$ cat src/rtl/hazard_ctl.sv
// Pipeline hazard controller: load-use stalls, taken-branch flushes and external hold,
// with saturating stall/flush event counters.
module hazard_ctl (
  input  logic       clk,
  input  logic       reset,
  input  logic [4:0] id_rs,
  input  logic [4:0] id_rt,
  input  logic       ex_memread,
  input  logic [4:0] ex_rt,
  input  logic       mem_branch,
  input  logic       mem_zero,
  input  logic       ext_hold,
  output logic       pc_write,
  output logic       ifid_write,
  output logic       idex_bubble,
  output logic       ifid_flush,
  output logic       idex_flush,
  output logic       exmem_flush,
  output logic [7:0] stall_cnt,
  output logic [7:0] flush_cnt,
  output logic [1:0] state
);

  typedef enum logic [1:0] {
    StRun   = 2'd0,
    StStall = 2'd1,
    StFlush = 2'd2,
    StHold  = 2'd3
  } state_e;

  state_e     state_q, state_d;
  logic [7:0] stall_cnt_q, flush_cnt_q;
  logic       stall_inc, flush_inc;
  logic       load_use, taken_branch;

  // Register $0 is never a real producer, so a load targeting it cannot create a hazard.
  assign load_use     = ex_memread && (ex_rt != 5'd0) && ((ex_rt == id_rs) || (ex_rt == id_rt));
  assign taken_branch = mem_branch && mem_zero;

  always_comb begin
    pc_write    = 1'b1;
    ifid_write  = 1'b1;
    idex_bubble = 1'b0;
    ifid_flush  = 1'b0;
    idex_flush  = 1'b0;
    exmem_flush = 1'b0;
    state_d     = StRun;
    stall_inc   = 1'b0;
    flush_inc   = 1'b0;
    if (!reset) begin
      pc_write    = 1'b0;
      ifid_write  = 1'b0;
      idex_bubble = 1'b1;
      ifid_flush  = 1'b1;
      idex_flush  = 1'b1;
      exmem_flush = 1'b1;
    end else if (taken_branch) begin
      ifid_write  = 1'b0;
      idex_bubble = 1'b1;
      ifid_flush  = 1'b1;
      idex_flush  = 1'b1;
      exmem_flush = 1'b1;
      state_d     = StFlush;
      flush_inc   = 1'b1;
    end else if (ext_hold) begin
      pc_write    = 1'b0;
      ifid_write  = 1'b0;
      idex_bubble = 1'b1;
      state_d     = StHold;
      stall_inc   = 1'b1;
    end else if (load_use && (state_q == StRun || state_q == StHold)) begin
      pc_write    = 1'b0;
      ifid_write  = 1'b0;
      idex_bubble = 1'b1;
      state_d     = StStall;
      stall_inc   = 1'b1;
    end
    // STALL and FLUSH fall through to the free-running defaults: their LU is stale.
  end

  always_ff @(posedge clk) begin
    if (!reset) begin
      state_q     <= StRun;
      stall_cnt_q <= 8'd0;
      flush_cnt_q <= 8'd0;
    end else begin
      state_q <= state_d;
      if (stall_inc && (stall_cnt_q != 8'hff)) stall_cnt_q <= stall_cnt_q + 8'd1;
      if (flush_inc && (flush_cnt_q != 8'hff)) flush_cnt_q <= flush_cnt_q + 8'd1;
    end
  end

  assign stall_cnt = stall_cnt_q;
  assign flush_cnt = flush_cnt_q;
  assign state     = state_q;

endmodule
$ cat config.mk
export PLATFORM = ihp-sg13g2
export DESIGN_NAME = hazard_ctl
export DESIGN_NICKNAME = d
export VERILOG_FILES = /design/src/rtl/hazard_ctl.sv
export SDC_FILE = /design/constraint.sdc
export NUM_CORES = 1
export LEC_CHECK = 0
export ABC_AREA = 0
export BUFFER_PORTS_ARGS = -buffer_cell sg13g2_buf_2
export CORE_MARGIN = 20
export CORE_UTILIZATION = 44
export CTS_CLUSTER_SIZE = 7
export DETAILED_ROUTE_END_ITERATION = 8
export GPL_TIMING_DRIVEN = 0
export MAX_ROUTING_LAYER = Metal4
export PLACE_DENSITY = 0.72
export SYNTH_ARGS = -nofsm -noshare
export SYNTH_HDL_FRONTEND = slang
export SYNTH_SLANG_ARGS = --single-unit
$ cat constraint.sdc
create_clock -name clk -period 1.6 [get_ports clk]
set_input_delay 0.16 -clock clk [delete_from_list [all_inputs] [get_ports clk]]
set_output_delay 0.16 -clock clk [all_outputs]
set_load 0.02 [all_outputs]
; Word level (Yosys, flattened, before mapping)
; Index checks and enable logic that the tools add are counted.
[op_classes]
add_sub_neg = 2
multipliers = 0
n_div = 0
order_cmp = 0
eq_ne = 5
shifts = 0
mux = 18
n_bitwise = 1
reduce_logical = 11
[ops]
columns = op, n
row1 = $add A8 B1 Y8 const B, 2
row2 = $mux W1, 16
row3 = $ne A8 B8 Y1 const B, 2
row4 = $eq A5 B5 Y1, 2
row5 = $logic_and A1 B1 Y1, 6
row6 = $reduce_bool A5 Y1, 1
row7 = $mux W2, 2
row8 = $eq A2 B2 Y1 const B, 1
row9 = $logic_not A2 Y1, 1
row10 = $logic_or A1 B1 Y1, 2
row11 = $reduce_or A2 Y1, 1
row12 = $not A1 Y1, 1
[word_totals]
ff_bits = 18
latchBits = 0
ram_bits = 0
romBits = 0
input_bits = 21
n_memories = 0

; Logic depth before layout (Yosys ltp)
; Gate-level depths: netlist (run 1).
[depth]
depth_word = 9
ltp_mapped = 7
mapped_depth_nobuf = 5

; Least setup slack after synthesis (run 1)
; No wires, ideal clock.
[synth_path]
path_type = register -> register
start = reg stall_cnt_q[2], in the netlist stall_cnt[2]
end = reg stall_cnt_q[1], in the netlist stall_cnt[1]
setup_time_ns = 0.122
arrival_ns = 1.082
required_ns = 1.478
path_slack_ns = 0.396
stages_incl_launch_ff = 8
cell_sequence = dfrbpq_1 -> and4_1 -> buf_4 -> a221oi_1 -> buf_2 -> nand3_1 -> o21ai_1 -> mux2_1
[synth_between]
elab_chain_cells = 2
[synth_rtl]
columns = element, line
row1 = start: declaration, 32  ; logic [7:0] stall_cnt_q, flush_cnt_q;
row2 = start signal: assignment, 88  ; if (stall_inc && (stall_cnt_q != 8'hff)) stall_cnt_q <= stall_cnt_q + 8'd1;
row3 = $ne A8 B8 Y1, 88
row4 = $logic_and A1 B1 Y1, 88
; Every way passes these cells.
; A chain may end at the register's enable or synchronous reset.

; Worst setup path after layout (run 1)
[layout_path]
start = in ex_rt[1]
end = out pc_write
[layout_between]
elab_chain_cells = 8
elab_cells_between_ends = 11
[layout_rtl]
columns = element, line
row1 = start: declaration, 9  ; input logic [4:0] ex_rt,
row2 = $eq A5 B5 Y1 or $reduce_bool A5 Y1 (tied branches), 37  ; assign load_use = ex_memread && (ex_rt != 5'd0) && ((ex_rt == id_rs) || (ex_rt == id_rt));
row3 = $logic_or A1 B1 Y1 or $logic_and A1 B1 Y1 (tied branches), 37
row4 = $logic_and A1 B1 Y1 (*), 37
row5 = $logic_and A1 B1 Y1 (*), 71  ; end else if (load_use && (state_q == StRun || state_q == StHold)) begin
row6 = $mux W1 (*), 71
row7 = $mux W1 (*), 65  ; end else if (ext_hold) begin
row8 = $mux W1 (*), 57  ; end else if (taken_branch) begin
row9 = $mux W1 (*), 50  ; if (!reset) begin
row10 = end: declaration, 13  ; output logic pc_write,
; Every way passes the cells marked *; elsewhere a longest branch is shown, timed or not.

==> summary.md, run 1 <==
| Metric | Value |
|---|---|
| Simple-gate share of the synthesized area | `0.297` |
| Leading cell type in the layout, fill and taps excluded | `buf_2` |
| Fin crit period | `1.42 ns` |
| Initial antenna violation count | `0` |
| Post-placement cell area | `2740 sq um` |
| Metal3 Wirelength | `2090 microns` |
| CTS buffer count | `5` |
| Total Power | `967 uW` |
| Clock Latency Late Sink | `0.19 ns` |
| Wl on Metal2 | `2610 microns` |
| Critical Path AT | `1.26 ns` |
| First-pass GRT wire length | `7570 microns` |
| WS Path Type | `in2out` |
| RR Endpoint | `stall_cnt[1]` |
| Post-Route Setup TNS | `0 ns` |
| Worst Path Buf+Inv | `4` |
| Worst setup EP type | `output pin` |
| Synth warn | `1` |
| Slowest-stage cell, CP | `o21ai_1` |
| Combinational fraction of design power | `0.119` |
| Clock power frac | `0.234` |
| Synthesized area per cell | `14.5 sq um` |
| Clock sink count | `18` |
| Final net count | `244` |
| Worst hold path cell count | `2` |
| Rows | `17` |
| Synthesized area | `2190 sq um` |
| Status | `completed` |
| Number of port buffers | `44` |
| CP delay by family, top | `buffers and inverters` |
| Worst rel slew slack | `0.895` |
| Final period utilization | `0.889` |
| Placer Congestion | `0.712` |
| DRT iter0 DRCs | `63` |
| Max layer used | `Metal4` |
| Avg WL per Cell | `21.5 microns` |
| Worst Tran Pin Value | `0.264 ns` |
| Worst-path maximum fanout | `8` |
| Worst Hold Class | `in2reg` |
| Die Wd | `111 microns` |
| RSZ-0062 raised after global routing | `no` |
| Post-CTS resize count | `0` |
| Fin. Hold Viols | `0` |
| # Taps | `0` |
| Routed vias | `1205` |
| Final Instance Area | `2830 sq um` |
| P_sw | `181 uW` |
| Critical R2R Launch | `stall_cnt[2]` |
| Post-synthesis xor/xnor area fraction | `0.106` |
| Max stage delay on crit path | `0.22 ns` |
| CTS Buffer Depth | `2` |
| Leak Pwr | `0.116 uW` |
| Seq pwr share | `0.647` |
| Layout cell share with drive strength beyond 1 | `0.242` |
| Largest family of logic cells by synthesized area | `simple AND/OR/NAND/NOR gates` |
| Cell variety after synth | `26` |
| H-tree levels | `2` |
| Final ANT Viol Nets | `0` |
| Power per Cell Area | `342 nW/um^2` |
| Hold path startpoint | `reset` |
| Setup slack, reg-to-reg | `0.19 ns` |
| CTS tree | `built` |
| Synthesized flop and latch total | `18` |
| Vias in the first global route | `1181` |
| CTS clock-pin slew for the worst setup and hold paths | `0.04 ns` |
| Compound-Gate Fraction of Synth Area | `0.0803` |
| HPWL after detailed placement | `3920 microns` |
| Starting Density | `0.486` |
| Seq/Total Area, Yosys | `0.403` |
| Most frequent cells in the layout | `47 x buf_2, 19 x nor2_1, 18 x dfrbpq_1, 18 x tiehi, 15 x inv_1` |
| Worst-path cell chain | `buf_2, xor2_1, nor3_1, a22oi_1, buf_2, buf_1, o21ai_1, a21oi_1, buf_2` |
| CP most frequent cell | `buf_2` |
| Hold-critical path endpoint | `stall_cnt[7]` |
| Largest net degree at the start of global routing | `9` |
| Total GRT Usage | `0.0783` |
| Startpoint types | `input pin` |
| Metal4 routed WL | `99 microns` |
| N_diodes | `0` |
| Worst Skew | `0.00501 ns` |
| DR pass1 iterations | `4` |
| Switch share | `0.188` |
| Max IR drop VDD | `0.00332 V` |
| Worst-case reg-to-reg path depth | `8` |
| Final WS setup | `0.177 ns` |
| Layout Area Growth over Synthesis | `29.0%` |
| Final setup fails | `0` |
| GR Overflow Total | `0` |
| Fmax | `703 MHz` |
| Post-CTS Setup Bufs | `0` |
| Num ports | `45` |
| Mapped Cells | `151` |
| Post-CTS Hold Buffers | `0` |
| MaxCap Viol Count | `0` |
| Vias/cell | `5.40` |
| Worst endpoint required time | `1.44 ns` |
| Internal cell power | `785 uW` |
| Max-slew violations | `0` |
| Clk root buf | `buf_4` |
| Die H | `111 microns` |
| Core Box Area | `4500 sq um` |
| Die area | `12200 sq um` |
| Final Routed Wirelength | `4800 microns` |
| DRC viols | `0` |
| Place WS | `0.148 ns` |
| Pins over their fanout limit | `0` |
| Mux contribution to synthesized area | `0.0497` |
-- worst register-to-register path: stages (launching register included) --
cell and delay [ns]:
dfrbpq_1 0.22, and4_1 0.11, buf_4 0.09, a221oi_1 0.18
buf_2 0.13, buf_1 0.15, nand3_1 0.12, o21ai_1 0.12
mux2_1 0.18
-- kinds of logic (layout without fill, tap and decap cells) --
group,Yosys count,after routing
muxes,6,6
xor gates and xnor gates,16,16
and+or+nand+nor,72,72
buffers and inverters,20,75
DFF,18,18
AOI/OAI and AO/OA,18,18
other,1,18
-- synth_stat cells (all sizes together) --
cell type,number,share of area
nand4,5,0.025
mux2,6,0.050
nand3,13,0.054
xor2,10,0.066
inv,13,0.032
a22oi,1,0.0050
o21ai,10,0.041
and3,1,0.0058
or2,2,0.0083
dfrbpq,18,0.40
nand3b,1,0.0058
nor3,11,0.049
a21oi,5,0.021
nor4,3,0.015
xnor2,6,0.040
buf,7,0.029
a221oi,2,0.013
and2,5,0.021
nor2,19,0.063
nand2,8,0.027
and4,3,0.020
nor2b,1,0.0041
tiehi,1,0.0033
-- per-stage QoR --
stage | std cells | hold slack [ns] | util
after floorplan | 168 | 0.247 | -
final | 223 | 0.179 | 0.627
after detailed placement | 216 | 0.315 | 0.609
after CTS | 223 | 0.179 | 0.627
after global routing | 223 | 0.182 | 0.627
after global placement | 212 | 0.303 | 0.602
-- area by class of cell --
type,instances,area [sq um]
fill,255,1680
sequential,18,882
inverter,13,70.8
multi-input combinational,112,1170
clock buffer,5,72.6
buffer,7,63.5
tie,18,131
clock inverter,2,10.9
timing repair buffer,48,428
-- worst max path at each step --
stage                      start      endpoint  cells past startpoint
floorplan           stall_cnt[2]  stall_cnt[1]                      7
global placement        ex_rt[1]      pc_write                      8
detailed placement         reset  stall_cnt[3]                      9
CTS                     ex_rt[1]      pc_write                      9
global route            state[1]   idex_bubble                      7
finish                  ex_rt[1]      pc_write                      9
-- metal layers --
metal   track usage  up-vias
Metal1            -      655
Metal2        0.149      533
Metal3       0.0838       17
Metal4            0        0
Metal5            -        -
-- state kept, by name, summed over array words and instances, names as in the netlist --
name       cells
state          2
stall_cnt      8
flush_cnt      8
-- power groups by stage --
stage          Combinational [uW]  Clock [uW]  Sequential, uW
2_1_floorplan                57.7           0             636
3_3_place_gp                  109           0             632
3_5_place_dp                  115           0             632
4_1_cts                       115         236             625
5_1_grt                       126         255             625
6_report                      115         226             625
Note: power is estimated with default switching activity, not from simulation.
==> inputs of run 2 (changes only) <==
CORE_MARGIN = 17   (was 20)
==> run 2 against run 1 <==
  * Clock power barely moved
  * First-iteration DRC count is 16% lower
  * Critical path depth unchanged
  * Critical path type unchanged
  * Largest power group unchanged
==> summary.md, run 2 (synthesis gave the netlist of run 1 again) <==
| Metric | Value |
|---|---|
| Final Routed Wirelength | `4700 microns (was 4800 microns)` |
| Layout Area Growth over Synthesis | `29.0% (unchanged)` |
| DRC viols | `0 (unchanged)` |
| Avg WL per Cell | `21.1 microns (was 21.5 microns)` |
| Vias/cell | `5.22 (was 5.40)` |
| DR pass1 iterations | `4 (unchanged)` |
| Critical Path AT | `1.32 ns (was 1.26 ns)` |
| Min Hold Slack | `0.175 ns (was 0.179 ns)` |
| Pins over their fanout limit | `0 (unchanged)` |
| RSZ-0062 raised after global routing | `no (unchanged)` |
| Worst setup EP type | `output pin (unchanged)` |
| Initial antenna violation count | `0 (unchanged)` |
| Setup slack, reg-to-reg | `0.18 ns (was 0.19 ns)` |
| Starting Density | `0.459 (was 0.486)` |
| Most frequent cells in the layout | `47 x buf_2, 19 x nor2_1, 18 x dfrbpq_1, 18 x tiehi, 15 x inv_1 (unchanged)` |
| Leak Pwr | `0.128 uW (was 0.116 uW)` |
| CP most frequent cell | `buf_2 (unchanged)` |
| CTS buffer count | `5 (unchanged)` |
| Fin crit period | `1.48 ns (was 1.42 ns)` |
| Final ANT Viol Nets | `0 (unchanged)` |
| Post-CTS Setup Bufs | `0 (unchanged)` |
| Slowest-stage cell, CP | `o21ai_1 (unchanged)` |
| Placer Congestion | `0.631 (was 0.712)` |
| Post-Route Setup TNS | `0 ns (unchanged)` |
| CTS tree | `built (unchanged)` |
| Worst Hold Class | `in2reg (unchanged)` |
| Routed vias | `1164 (was 1205)` |
| Hold path startpoint | `reset (unchanged)` |
| H-tree levels | `2 (unchanged)` |
| Power per Cell Area | `343 nW/um^2 (was 342 nW/um^2)` |
| Worst rel slew slack | `0.905 (was 0.895)` |
| Worst endpoint required time | `1.44 ns (about the same)` |
| Max stage delay on crit path | `0.22 ns (about the same)` |
| Post-CTS Hold Buffers | `0 (unchanged)` |
| Worst-case reg-to-reg path depth | `8 (unchanged)` |
| Final period utilization | `0.926 (was 0.889)` |
| Worst Tran Pin Value | `0.238 ns (was 0.264 ns)` |
| MaxCap Viol Count | `0 (unchanged)` |
| Layout cell share with drive strength beyond 1 | `0.242 (unchanged)` |
| Clock sink count | `18 (unchanged)` |
| Worst-path cell chain | `buf_2, xor2_1, nor3_1, a22oi_1, buf_2, buf_1, o21ai_1, a21oi_1, buf_2 (unchanged)` |
| Leading cell type in the layout, fill and taps excluded | `buf_2 (unchanged)` |
| First-pass GRT wire length | `7340 microns (was 7570 microns)` |
| Post-CTS resize count | `0 (unchanged)` |
| # Taps | `0 (unchanged)` |
| Worst hold path cell count | `2 (unchanged)` |
| Number of port buffers | `44 (unchanged)` |
| Total Power | `969 uW (was 967 uW)` |
| Worst-path maximum fanout | `8 (unchanged)` |
| Startpoint types | `input pin (unchanged)` |
| Post-placement cell area | `2740 sq um (unchanged)` |
| Die H | `105 microns (was 111 microns)` |
| Die area | `10900 sq um (was 12200 sq um)` |
| Largest net degree at the start of global routing | `9 (unchanged)` |
| Busiest grt layer | `Metal2 (unchanged)` |
| CTS Buffer Depth | `2 (unchanged)` |
| Core Box Area | `4770 sq um (was 4500 sq um)` |
| Fmax | `675 MHz (was 703 MHz)` |
| Clk root buf | `buf_4 (unchanged)` |
| Max-slew violations | `0 (unchanged)` |
| Fin. Hold Viols | `0 (unchanged)` |
| Final Instance Area | `2830 sq um (unchanged)` |
| GRT Metal2 Usage | `0.180 (was 0.149)` |
| GR Overflow Total | `0 (unchanged)` |
| Die Wd | `105 microns (was 111 microns)` |
| Total GRT Usage | `0.0861 (was 0.0783)` |
| DRT iter0 DRCs | `53 (was 63)` |
| Rows | `18 (was 17)` |
| Final net count | `244 (unchanged)` |
| Worst Skew | `0.00607 ns (was 0.00501 ns)` |
| Num ports | `45 (unchanged)` |
| WS Path Type | `in2out (unchanged)` |
| N_diodes | `0 (unchanged)` |
| Final setup fails | `0 (unchanged)` |
| RR Endpoint | `stall_cnt[2] (was stall_cnt[1])` |
| Status | `completed (unchanged)` |
| Critical R2R Launch | `stall_cnt[0] (was stall_cnt[2])` |
| HPWL after detailed placement | `3760 microns (was 3920 microns)` |
| CTS clock-pin slew for the worst setup and hold paths | `0.04 ns (about the same)` |
| Global routing usage on Metal4 | `0 (unchanged)` |
| Clock Latency Late Sink | `0.19 ns (about the same)` |
| Metal3 Use GR | `0.0805 (was 0.0838)` |
| Hold-critical path endpoint | `stall_cnt[7] (unchanged)` |
| Vias in the first global route | `1181 (unchanged)` |
| Max IR drop VDD | `0.00257 V (was 0.00332 V)` |
run 2: metal layers:
layer,vias up,wire length (microns),share of wire
Metal1,655,-,-
Metal5,-,0,0
Metal2,497,2870,0.61
Metal4,0,45,0.0096
Metal3,12,1790,0.38
run 2: metrics by stage:
step                instances  utilization  worst slack (ns)
floorplan                 168            -             0.396
global placement          212        0.569             0.316
detailed placement        216        0.575             0.114
CTS                       223        0.592             0.112
global route              223        0.592            0.0306
finish                    223        0.592             0.118
run 2: power breakdown:
group	switching, uW	total (uW)	internal (uW)
Combinational	67.7	115	47.5
Sequential	6.03	625	619
Clock	110	228	119
run 2: how the worst max path moves through the flow:
stage,start,slack [ns],cells past startpoint,to
5_1_grt,ex_rt[1],0.03,9,pc_write
4_1_cts,ex_rt[4],0.11,9,pc_write
3_3_place_gp,ex_rt[1],0.32,8,pc_write
6_report,ex_rt[4],0.12,9,pc_write
3_5_place_dp,ex_rt[4],0.11,9,pc_write
2_1_floorplan,stall_cnt[2],0.40,7,stall_cnt[1]
run 2: final cells by class:
type	count	area, sq um
clock buffers	5	72.6
inverters	13	70.8
tie cells	18	131
flip-flops and latches	18	882
clock inverters	2	10.9
repair buffers	48	428
multi-input cells	112	1170
fillers	295	1940
plain buffers	7	63.5
run 2: critical path, delay by kind of cell:
family / cells / cell delay [ns]
compound gates: 3 / 0.45
xor+xnor: 1 / 0.11
buf+inv: 4 / 0.45
simple gates: 1 / 0.16
==> inputs of run 3 (changes only) <==
BUFFER_PORTS_ARGS = unset   (was -buffer_cell sg13g2_buf_2)
DONT_BUFFER_PORTS = 1   (was unset)
PLACE_DENSITY = 0.61   (was 0.72)
==> run 3 against run 2 <==
  * Register-to-register slack got worse by 0.08 ns
  * Clock power barely moved
  * Combinational power fell by 36%
  * Critical path depth fell by 1
  * Clock-buffer cell count did not move
  * Cell count fell by 20%
  * Sequential share of layout area rose by 5.1 points
  * Core utilization fell by 8.3 points
  * Global-route usage fell by 0.20 points
  * Routed wire length fell by 3.6%
  * Via count fell by 9.1%
  * Critical endpoint is now stall_cnt[4]
  * Largest cell class unchanged
  * Largest power group unchanged
==> summary.md, run 3 (synthesis gave the netlist of run 1 again) <==
| Metric | Value |
|---|---|
| N_diodes | `0 (unchanged)` |
| MaxCap Viol Count | `0 (unchanged)` |
| DR pass1 iterations | `4 (unchanged)` |
| Final period utilization | `0.937 (was 0.926)` |
| Startpoint types | `register (was input pin)` |
| Leading cell type in the layout, fill and taps excluded | `nor2_1 (was buf_2)` |
| Worst-case reg-to-reg path depth | `8 (unchanged)` |
| Leak Pwr | `0.152 uW (was 0.128 uW)` |
| Metal4 routed WL | `86 microns (was 45 microns)` |
| Clock sink count | `18 (unchanged)` |
| First-pass GRT wire length | `7010 microns (was 7340 microns)` |
| Rows | `18 (unchanged)` |
| Final Routed Wirelength | `4530 microns (was 4700 microns)` |
| Num ports | `45 (unchanged)` |
| Hold path startpoint | `reset (unchanged)` |
| Worst setup EP type | `register (was output pin)` |
| Final ANT Viol Nets | `0 (unchanged)` |
| RSZ-0062 raised after global routing | `yes (was no)` |
| Footprint of the multi-input gates | `1170 sq um (about the same)` |
| Clock Latency Late Sink | `0.19 ns (about the same)` |
| Final Core Density | `0.510 (was 0.592)` |
| # Taps | `0 (unchanged)` |
| CTS buffer count | `5 (unchanged)` |
| FF+latch area | `882 sq um (unchanged)` |
| Clk root buf | `buf_4 (unchanged)` |
| Max-slew violations | `0 (unchanged)` |
| Post-Route Setup TNS | `0 ns (unchanged)` |
| Number of port buffers | `0 (was 44)` |
| Fillers | `289 (was 295)` |
| Most frequent cells in the layout | `19 x nor2_1, 18 x dfrbpq_1, 18 x tiehi (was 47 x buf_2, 19 x nor2_1, 18 x dfrbpq_1, 18 x tiehi, 15 x inv_1)` |
| Layout cell share with drive strength beyond 1 | `0.0615 (was 0.242)` |
| Place WS | `0.138 ns (was 0.114 ns)` |
| Vias in the first global route | `1021 (was 1181)` |
| Starting Density | `0.459 (unchanged)` |
| Power per Cell Area | `385 nW/um^2 (was 343 nW/um^2)` |
| Final WS setup | `0.101 ns (was 0.118 ns)` |
| Die Wd | `105 microns (unchanged)` |
| Max IR drop VDD | `0.00199 V (was 0.00257 V)` |
| Final net count | `200 (was 244)` |
| GR Overflow Total | `0 (unchanged)` |
| Fin. Hold Viols | `0 (unchanged)` |
| Final setup fails | `0 (unchanged)` |
| CTS tree | `built (unchanged)` |
| # placed instances | `172 (was 216)` |
| Worst Skew | `0.00753 ns (was 0.00607 ns)` |
| HPWL after detailed placement | `3680 microns (was 3760 microns)` |
| Layout Area Growth over Synthesis | `11.0% (was 29.0%)` |
| Largest net degree at the start of global routing | `9 (unchanged)` |
| CTS clock-pin slew for the worst setup and hold paths | `0.04 ns (about the same)` |
| Internal cell power | `764 uW (was 785 uW)` |
| Die area | `10900 sq um (unchanged)` |
| Vias/cell | `5.91 (was 5.22)` |
| DRT iter0 DRCs | `54 (was 53)` |
| Pins over their fanout limit | `0 (unchanged)` |
| Die H | `105 microns (unchanged)` |
| CTS Buffer Depth | `2 (unchanged)` |
| Total GRT Usage | `0.0841 (was 0.0861)` |
| Min Hold Slack | `0.0445 ns (was 0.175 ns)` |
| Fmax | `667 MHz (was 675 MHz)` |
| Initial antenna violation count | `0 (unchanged)` |
| Setup slack, reg-to-reg | `0.10 ns (was 0.18 ns)` |
| H-tree levels | `2 (unchanged)` |
| Critical Path AT | `1.58 ns (was 1.32 ns)` |
| Avg WL per Cell | `25.3 microns (was 21.1 microns)` |
| Core Box Area | `4770 sq um (unchanged)` |
| Status | `completed (unchanged)` |
| Crit. Startpoint | `stall_cnt[2] (was ex_rt[4])` |
| Routed vias | `1058 (was 1164)` |
| Metal3 Wirelength | `1940 microns (was 1790 microns)` |
| Critical Path Sink | `stall_cnt[4] (was pc_write)` |
| RR Endpoint | `stall_cnt[4] (was stall_cnt[2])` |
| Switch share | `0.183 (was 0.189)` |
| Fin crit period | `1.50 ns (was 1.48 ns)` |
| Final std cells w/o fill | `179 (was 223)` |
| Worst rel slew slack | `0.899 (was 0.905)` |
| Seq pwr share | `0.675 (was 0.645)` |
| Critical R2R Launch | `stall_cnt[2] (was stall_cnt[0])` |
| Placer Congestion | `0.658 (was 0.631)` |
| Combinational fraction of design power | `0.079 (was 0.119)` |
| Worst-path maximum fanout | `8 (unchanged)` |
| Clock power frac | `0.246 (was 0.236)` |
| WS Path Type | `reg2reg (was in2out)` |
| Worst endpoint required time | `1.68 ns (was 1.44 ns)` |
| Worst Hold Class | `in2reg (unchanged)` |
| Wl on Metal2 | `2510 microns (was 2870 microns)` |
| Worst Tran Pin Value | `0.254 ns (was 0.238 ns)` |
| DRC viols | `0 (unchanged)` |
| P_sw | `171 uW (was 183 uW)` |
==> run 3: worst min path at each step <==
stage | endpoint | depth (start not counted)
after floorplan | stall_cnt[7] | 1
after global placement | stall_cnt[7] | 1
after detailed placement | stall_cnt[7] | 1
after CTS | stall_cnt[7] | 1
after global routing | stall_cnt[7] | 1
final | stall_cnt[7] | 1
==> run 3: power groups by stage <==
stage	combinational, uW	clock [uW]	sequential, uW
finish	73.9	230	631
CTS	72.7	235	632
global placement	67.5	0	639
detailed placement	72.4	0	639
global route	82.3	254	632
floorplan	57.7	0	636
==> run 3: metal layers <==
metal / up-vias / part of all wire / GRT usage
Metal5: - / 0 / -
Metal4: 0 / 0.019 / 0
Metal3: 33 / 0.43 / 0.0886
Metal2: 458 / 0.55 / 0.162
Metal1: 567 / - / -
==> run 3: repair_timing <==
item | 4_1_cts | 5_1_grt
resized for setup | 0 | 1
endpoints found under the hold margin | 0 | 0
setup buffers | 0 | 0
endpoints found under the setup margin | 0 | 1
hold buffers | 0 | 0
==> run 3: through the flow <==
step	power (uW)	area, sq um
after floorplan	694	2310
after global placement	706	2310
after detailed placement	712	2340
after CTS	939	2430
after global routing	969	2430
final	936	2430
==> run 3: final cells by class <==
| cell class | count | area share |
|---|---|---|
| plain buffers | 7 | 0.0261 |
| clock buffers | 5 | 0.0299 |
| clock inverters | 2 | 0.00448 |
| inverters | 13 | 0.0291 |
| multi-input cells | 112 | 0.482 |
| flip-flops and latches | 18 | 0.363 |
| tie cells | 18 | 0.0537 |
| repair buffers | 4 | 0.0119 |
==> run 3: worst max-delay path, stage by stage (launching register included) <==
cell	delay, ns
dfrbpq_1	0.26
and4_1	0.13
buf_4	0.09
a221oi_1	0.19
buf_2	0.14
buf_1	0.15
nand3_1	0.11
o21ai_1	0.14
mux2_1	0.19
